===== src/rtl/pipe_stage_reg.sv =====
// Generic inter-stage pipeline register with valid/ready handshake,
// flush, bubble masking, optional 2-entry skid and a stall counter.
module pipe_stage_reg #(
  parameter int WIDTH  = 32,
  parameter int INDEX  = 5,
  parameter int CTRL_W = 2,
  parameter int SKID   = 1,
  parameter int CNT_W  = 16
) (
  input  logic              clk_in,
  input  logic              rst_in,
  input  logic              valid_in,
  output logic              ready_out,
  input  logic [CTRL_W-1:0] ctrl_in,
  input  logic [INDEX-1:0]  rd_in,
  input  logic [WIDTH-1:0]  data_a_in,
  input  logic [WIDTH-1:0]  data_b_in,
  input  logic              flush_in,
  output logic              valid_out,
  input  logic              ready_in,
  output logic [CTRL_W-1:0] ctrl_out,
  output logic [INDEX-1:0]  rd_out,
  output logic [WIDTH-1:0]  data_a_out,
  output logic [WIDTH-1:0]  data_b_out,
  output logic [1:0]        occupancy_out,
  output logic [CNT_W-1:0]  stall_cnt_out
);

  typedef struct packed {
    logic [CTRL_W-1:0] ctrl;
    logic [INDEX-1:0]  rd;
    logic [WIDTH-1:0]  a;
    logic [WIDTH-1:0]  b;
  } ent_t;

  localparam logic [CNT_W-1:0] CNT_MAX = '1;

  ent_t main_q;
  ent_t skid_q;
  ent_t in_w;
  logic main_v;
  logic skid_v;
  logic accept;
  logic drain;

  assign in_w = '{
    ctrl: ctrl_in,
    rd:   rd_in,
    a:    data_a_in,
    b:    data_b_in
  };

  // Skid mode breaks the ready_in -> ready_out path.
  if (SKID != 0) begin : g_skid_rdy
    assign ready_out = ~skid_v;
  end else begin : g_pass_rdy
    assign ready_out = ready_in | ~main_v;
  end

  assign accept = valid_in & ready_out;
  assign drain  = main_v & ready_in;

  always_ff @(posedge clk_in or negedge rst_in) begin
    if (!rst_in) begin
      main_v <= 1'b0;
      skid_v <= 1'b0;
      main_q <= '0;
      skid_q <= '0;
    end else if (flush_in) begin
      main_v <= 1'b0;
      skid_v <= 1'b0;
    end else if (SKID != 0) begin
      if (drain) begin
        if (skid_v) begin
          main_q <= skid_q;
          skid_v <= 1'b0;
        end else if (accept) begin
          main_q <= in_w;
        end else begin
          main_v <= 1'b0;
        end
      end else if (accept) begin
        if (main_v) begin
          skid_q <= in_w;
          skid_v <= 1'b1;
        end else begin
          main_q <= in_w;
          main_v <= 1'b1;
        end
      end
    end else begin
      if (accept) begin
        main_q <= in_w;
        main_v <= 1'b1;
      end else if (drain) begin
        main_v <= 1'b0;
      end
    end
  end

  always_ff @(posedge clk_in or negedge rst_in) begin
    if (!rst_in) begin
      stall_cnt_out <= '0;
    end else if (main_v && !ready_in &&
                 stall_cnt_out != CNT_MAX) begin
      stall_cnt_out <= stall_cnt_out + 1'b1;
    end
  end

  // Bubbles never carry write enables or an index.
  assign valid_out     = main_v;
  assign ctrl_out      = main_v ? main_q.ctrl : '0;
  assign rd_out        = main_v ? main_q.rd : '0;
  assign data_a_out    = main_q.a;
  assign data_b_out    = main_q.b;
  assign occupancy_out = {1'b0, main_v} + {1'b0, skid_v};

endmodule


===== config.mk =====
export PLATFORM = asap7
export DESIGN_NAME = pipe_stage_reg
export DESIGN_NICKNAME = d
export VERILOG_FILES = /design/src/rtl/pipe_stage_reg.sv
export SDC_FILE = /design/constraint.sdc
export NUM_CORES = 1
export LEC_CHECK = 0
export BUFFER_PORTS_ARGS = -buffer_cell BUFx3_ASAP7_75t_R
export CORE_ASPECT_RATIO = 1.25
export CORE_MARGIN = 0.5
export CORE_UTILIZATION = 55
export CORNER = TC
export CTS_CLUSTER_SIZE = 10
export DETAILED_ROUTE_END_ITERATION = 7
export PLACE_DENSITY = 0.8
export SLEW_MARGIN = 10
export SYNTH_ARGS = -nofsm -noshare
export SYNTH_HDL_FRONTEND = slang
export SYNTH_SLANG_ARGS = --single-unit

===== constraint.sdc =====
# times in ps, capacitances in fF
create_clock -name clk_in -period 340 [get_ports clk_in]
set_clock_uncertainty 20 [all_clocks]
set_input_delay 17 -clock clk_in [delete_from_list [all_inputs] [get_ports clk_in]]
set_output_delay 17 -clock clk_in [all_outputs]
set_load 2 [all_outputs]

==> flow_summary.toml, run 1 <==
[placed_design]
hpwl_mm = 1.59
placement.io_buffers = 166
dp_cells = 1209
gpl.final_weighted_congestion = 0.583
post_place_worst_slack_ps = 21.5
placed_cell_area_um2 = 139

[floorplanning]
die_width_um = 14.3
core_um2 = 218
die_area_um2 = 251
die_h_um = 17.6
floorplan.initialDensity_pct = 55.7
io_pins = 167
row_count = 61

[setup_path]
worst_ep_required_time_ps = 396
critical_path.startpoint_type = "register"
reg2reg_setup_slack_ps = -3
crit_fanout = 112
worst_setup_path_end_kind = "register"
worst_r2r_path_depth = 6
worst-endpoint-arrival_ps = 398
path_class = "reg2reg"
reg2reg_from = "valid_out"
worstReg2RegEnd = "skid_q[49]"

[drt]
drtPass1Iterations = 4
avgRoutedWirePerCell_um = 1.93
m4_length_um = 343
drt-initial-drc-count = 217
wl_m3_mm = 1.71
route.antenna.remaining_nets = 0
route.vias.total = 10571
drt-vias-per-instance = 6.64
drt_drc_violations_left = 0
postRouteWirelength_mm = 3.08
detail_route.wirelength.m2_um = 898

[hold_path]
holdCritStartpoint = "data_a_in[31]"
hold_class = "in2reg"
timing.hold.worst_endpoint = "skid_q[63]"
hold_depth = 6

[logic_synthesis]
synthArstFlopShare_pct = 100
netlist_top_cells_count = "DFFASRHQNx1_ASAP7_75t_R, INVx1_ASAP7_75t_R, BUFx2_ASAP7_75t_R, NOR2x1_ASAP7_75t_R, OR4x1_ASAP7_75t_R"
mappedNetlistArea_um2 = 121
synth_top_flop_cell = "DFFASRHQNx1_ASAP7_75t_R"
yosysWarningCount = 1
post-synth-top-area-fraction_pct = 50.0
synth_seq_cells = 160
synth.largest_area_cell = "DFFASRHQNx1_ASAP7_75t_R"
postSynthAreaPerCell_um2 = 0.140
yosysSeqAreaShare_pct = 50.0
synthCells = 869
synthMostInstantiatedCell = "DFFASRHQNx1_ASAP7_75t_R"
synth.top_cells.by_area = "DFFASRHQNx1_ASAP7_75t_R, AOI21x1_ASAP7_75t_R, OA211x2_ASAP7_75t_R, OR4x1_ASAP7_75t_R, NOR2x1_ASAP7_75t_R"
post_synth_num_cell_types = 24

[sta]
setup_viol_count_final = 1
timing.fmax_mhz = 2920
fin_crit_sh_pct = 101
holdWs_ps = 3.69
timing.slew.headroom_pct = 21.7
timing.final.hold_violations = 0
worst_slack_ps = -2.57
final-max-slew-violation-count = 0
rsz0062_at_grt = "yes"
worst-slew-pin-transition_ps = 250
final_critical_path_required_period_ps = 343

[clocking]
clockRootBuffer = "BUFx4_ASAP7_75t_R"
clkLatencyLatePin_ps = 85
cts_tree = "built"
cts-buffers-inserted = 17
cts.sink_count = 160
cts.htree.levels = 4
clk_pin_slew_ps = 16
clockBufferDepth = 2

[run]
timing.max_cap.violations = 0

[outcome]
violations = "negative setup slack"
status = "finished, violations left"

[layout]
number_of_nets_in_the_layout = 1533
final_core_util_pct = 77.8
diodes = 0
final_layout_size_suffix_gt1_share_pct = 45.0
layout_cells_excl_fill = 1592
final_instance_area_um2 = 170
synthToLayoutAreaGrowth_pct = 39.8

[grt]
grt_pass1_wl_mm = 4.52
gr-usage-all-layers_pct = 13.8
grt_overflow_total = 0
vias_in_the_first_global_route = 9435
maximum_number_of_pins_on_one_net_before_global_route_repair = 113

[pwr]
power.static_leakage_nw = 125
vdd.ir_drop.worst_v = 0.00482
power_per_cell_area_nw_per_um2 = 11000
==> worst max path at each step <==
stage	from	to	slack [ps]
after CTS	valid_out	occupancy_out[0]	3
after floorplan	valid_out	data_a_out[0]	53
after global placement	valid_out	skid_q[0]	28
after detailed placement	valid_out	skid_q[61]	22
after global routing	valid_out	skid_q[59]	-15
final	valid_out	skid_q[49]	-3
==> area by class of cell <==
cell class	instances	area, um2
fill	853	48.3
clock buffer	25	4.42
inverter	156	6.84
sequential	160	60.7
multi-input combinational	424	43.5
clock inverter	7	0.598
timing repair buffer	538	43.0
tie	160	7.00
tap	122	3.56
==> flip-flops by register name (all words and copies together) (netlist names) <==
name	count
skid_v	1
stall_cnt_out	16
valid_out	1
main_q	7
data_b_out	32
data_a_out	32
skid_q	71
==> cell usage in the layout, fill, tap and decap left out, types with 6 or more instances in the layout <==
cell	instances
BUFx2_ASAP7_75t_R	353
XNOR2x2_ASAP7_75t_R	7
TIEHIx1_ASAP7_75t_R	160
OA211x2_ASAP7_75t_R	73
BUFx10_ASAP7_75t_R	19
AO21x1_ASAP7_75t_R	72
BUFx3_ASAP7_75t_R	177
DFFASRHQNx1_ASAP7_75t_R	160
INVx1_ASAP7_75t_R	155
OR3x1_ASAP7_75t_R	7
BUFx6f_ASAP7_75t_R	9
NOR2x1_ASAP7_75t_R	86
AND3x1_ASAP7_75t_R	6
OR4x1_ASAP7_75t_R	80
AOI21x1_ASAP7_75t_R	76
==> kinds of logic after synthesis <==
kind of cell / after synthesis / synth area share, %
AOI/OAI and AO/OA: 227 / 20.1
xor gates and xnor gates: 8 / 1.06
buffers and inverters: 284 / 14.1
DFF: 160 / 50.0
other: 1 / 0.0361
and+or+nand+nor: 189 / 14.7
==> per-stage QoR <==
stage	TNS, ps	power (mW)
2_1_floorplan	0	1.17
3_3_place_gp	0	1.29
3_5_place_dp	0	1.29
4_1_cts	0	1.82
5_1_grt	-173	1.91
6_report	-2.57	1.86
==> metal layers <==
layer,up-vias,track usage (%),part of all wire (%)
M3,999,31.5,56
M7,-,0,0
M6,0,0,0
M5,0,3.86,4.1
M4,153,3.21,11
M1,3832,-,-
M2,5587,28.7,29
==> power by group <==
| part | internal, mW | switching, mW | total (mW) |
|---|---|---|---|
| clock | 0.270 | 0.215 | 0.485 |
| sequential | 0.697 | 0.122 | 0.819 |
| combinational | 0.300 | 0.256 | 0.556 |
| total | 1.27 | 0.592 | 1.86 |
==> timing repair <==
item | CTS | global route
pin swaps | 0 | 1
setup buffers | 0 | 3
gates cloned | 0 | 1
endpoints found under the setup margin | 1 | 44
endpoints found under the hold margin | 205 | 80
hold buffers | 249 | 99
gates resized for setup | 3 | 8
==> critical path, cell delays in order, from the launching register on <==
cell and delay [ps]:
DFFASRHQNx1_ASAP7_75t_R 80, BUFx6f_ASAP7_75t_R 34, NOR2x1_ASAP7_75t_R 22, AND3x1_ASAP7_75t_R 39, BUFx24_ASAP7_75t_R 37, NOR2x1_ASAP7_75t_R 28
AO21x1_ASAP7_75t_R 29
No activity file was read; power rests on OpenSTA's default activity.
==> inputs of run 2 (changes only) <==
--- a/config.mk
+++ b/config.mk
@@ -8,11 +8,11 @@
 export BUFFER_PORTS_ARGS = -buffer_cell BUFx3_ASAP7_75t_R
 export CORE_ASPECT_RATIO = 1.25
 export CORE_MARGIN = 0.5
-export CORE_UTILIZATION = 55
+export CORE_UTILIZATION = 25
 export CORNER = TC
 export CTS_CLUSTER_SIZE = 10
 export DETAILED_ROUTE_END_ITERATION = 7
-export PLACE_DENSITY = 0.8
+export PLACE_DENSITY = 0.44
 export SLEW_MARGIN = 10
 export SYNTH_ARGS = -nofsm -noshare
 export SYNTH_HDL_FRONTEND = slang
==> run 2 against run 1 <==
Compared with the run above: the flow now finishes without violations; largest power group unchanged; sequential share of layout area is 0.42 points lower; utilization is 42 points lower; die area is 110% higher.
==> flow_summary.toml, run 2 (same netlist as run 1, synthesis figures left out) <==
[outcome]
status = "complete, no violations"

[pwr]
fraction_of_power_spent_switching_nets_pct = 30.7
p_seq_share_pct = 40.1
p_sw_mw = 0.622
power.static_leakage_nw = 127
cellInternalPower_mw = 1.41
clockPowerShare_pct = 33.2
power_per_cell_area_nw_per_um2 = 11800
total_power_mw = 2.03
comb_power_share_pct = 26.7
vdd.ir_drop.worst_v = 0.00393

[floorplanning]
core_um2 = 483
die_width_um = 20.7
floorplan.initialDensity_pct = 25.1
io_pins = 167
row_count = 91
die_area_um2 = 531
die_h_um = 25.6

[grt]
grt_pass1_wl_mm = 4.83
vias_in_the_first_global_route = 9099
gr-usage-all-layers_pct = 7.36
maximum_number_of_pins_on_one_net_before_global_route_repair = 61
grt_overflow_total = 0

[layout]
final_common_cell = "BUFx2_ASAP7_75t_R"
largest_register_by_flop_count = "skid_q"
number_of_nets_in_the_layout = 1501
diodes = 0
final_layout_size_suffix_gt1_share_pct = 43.8
largest_register_ffs = 71
synthToLayoutAreaGrowth_pct = 41.4
leading_cell_types_in_the_layout_fill_and_taps_excluded = "BUFx2_ASAP7_75t_R, BUFx3_ASAP7_75t_R, DFFASRHQNx1_ASAP7_75t_R, TIEHIx1_ASAP7_75t_R, INVx1_ASAP7_75t_R"

[sta]
setup-tns-final_ps = 0
timing.slew.headroom_pct = 20.0
setup_viol_count_final = 0
timing.final.hold_violations = 0
fin_crit_sh_pct = 96.4
timing.fmax_mhz = 3050
worst-slew-pin-transition_ps = 256
final_critical_path_required_period_ps = 328
rsz0062_at_grt = "no"
final-max-slew-violation-count = 0

[clocking]
cts_tree = "built"
clkLatencyLatePin_ps = 81
cts.sink_count = 160
clockRootBuffer = "BUFx8_ASAP7_75t_R"
clockBufferDepth = 2
postCtsSetupBuffers = 0
clk_pin_slew_ps = 14
cts.htree.levels = 4
cts-buffers-inserted = 17

[drt]
drtPass1Iterations = 3
drt-initial-drc-count = 132
postRouteWirelength_mm = 3.18
wl_m3_mm = 1.65
route.vias.total = 9736
m4_length_um = 179
drt_drc_violations_left = 0
drt-vias-per-instance = 6.01
detail_route.wirelength.m2_mm = 1.27
avgRoutedWirePerCell_um = 1.96
route.antenna.remaining_nets = 0

[placed_design]
placement.io_buffers = 166
gpl.final_weighted_congestion = 0.534
hpwl_mm = 1.91

[setup_path]
timing.critical_path.slowest_stage_cell = "DFFASRHQNx1_ASAP7_75t_R"
critical_path.startpoint_type = "register"
critical_path.most_common_cell = "OA211x2_ASAP7_75t_R"
cp_slowest_stage_delay_ps = 61
worst_setup_path_end_kind = "register"
worst-endpoint-arrival_ps = 363
critical_path_cell_list = "BUFx10 > NOR2x2 > OA211x2 > BUFx6f > OA211x2 > AOI21x1"
path_class = "reg2reg"
crit_fanout = 51
worst_ep_required_time_ps = 375

[hold_path]
hold_class = "in2reg"

[run]
timing.max_cap.violations = 0
[run 2: changes by cell type in the layout (fill, tap and decap cells not counted), sizes merged]
cell  delta
BUF     -34
INV      +2
[run 2: final timing paths]
kind                           startpoint              to  slack [ps]  cells past startpoint
max                             valid_out  data_a_out[26]          12                      6
min                              flush_in      main_q[68]           4                      5
max reg2reg                     valid_out  data_a_out[26]          12                      6
min reg2reg                data_a_out[13]  data_a_out[13]          37                      1
max in group asynchronous          rst_in      skid_q[47]         177                      6
min in group asynchronous          rst_in   data_b_out[9]          11                      6
[run 2: cell type report]
| type | count | area [um2] |
|---|---|---|
| Tap cell | 182 | 5.31 |
| Timing Repair Buffer | 506 | 40.9 |
| Clock inverter | 9 | 0.846 |
| Sequential cell | 160 | 60.7 |
| Multi-Input combinational cell | 424 | 43.6 |
| Inverter | 156 | 6.84 |
| Tie cell | 160 | 7.00 |
| Fill cell | 2434 | 311 |
| Clock buffer | 23 | 6.44 |
[run 2: critical path: cells and delay by family, from the launching register on]
kind                   cells  cell delay [ps]
buffers and inverters      2               68
AND/OR/NAND/NOR            1               21
AO/OA/AOI/OAI              3              110
flip-flops                 1               61
[run 2: power groups by stage]
| stage | clock, mW | sequential, mW | combinational, mW |
|---|---|---|---|
| global route | 0.703 | 0.823 | 0.572 |
| floorplan | 0 | 0.807 | 0.365 |
| global placement | 0 | 0.823 | 0.478 |
| detailed placement | 0 | 0.824 | 0.478 |
| finish | 0.673 | 0.813 | 0.541 |
| CTS | 0.687 | 0.814 | 0.533 |
[run 2: metrics by stage]
stage	utilization (%)	instances	hold WS [ps]	cell area [um2]	worst slack, ps
final	35.5	1620	4.14	172	12.1
after global routing	35.5	1620	1.72	172	0.193
after CTS	34.6	1565	-41.4	167	0.191
after detailed placement	29.2	1272	21.5	141	23.7
after global placement	29.2	1272	21.4	141	26.6
after floorplan	-	1028	-24.2	128	53.4
[run 2: timing repair]
action,in CTS,in global routing
resized for setup,1,6
hold endpoints to repair,206,61
endpoints found under the setup margin,1,109
pin swaps,0,0
hold buffers,262,55
[run 2: metal layers]
| layer | part of all wire (%) | vias up | GRT usage (%) |
|---|---|---|---|
| M1 | - | 3768 | - |
| M2 | 40 | 5444 | 16.1 |
| M3 | 52 | 429 | 15.6 |
| M4 | 5.6 | 95 | 1.75 |
| M5 | 2.6 | 0 | 2.31 |
| M6 | 0 | 0 | 0 |
| M7 | 0 | - | 0 |
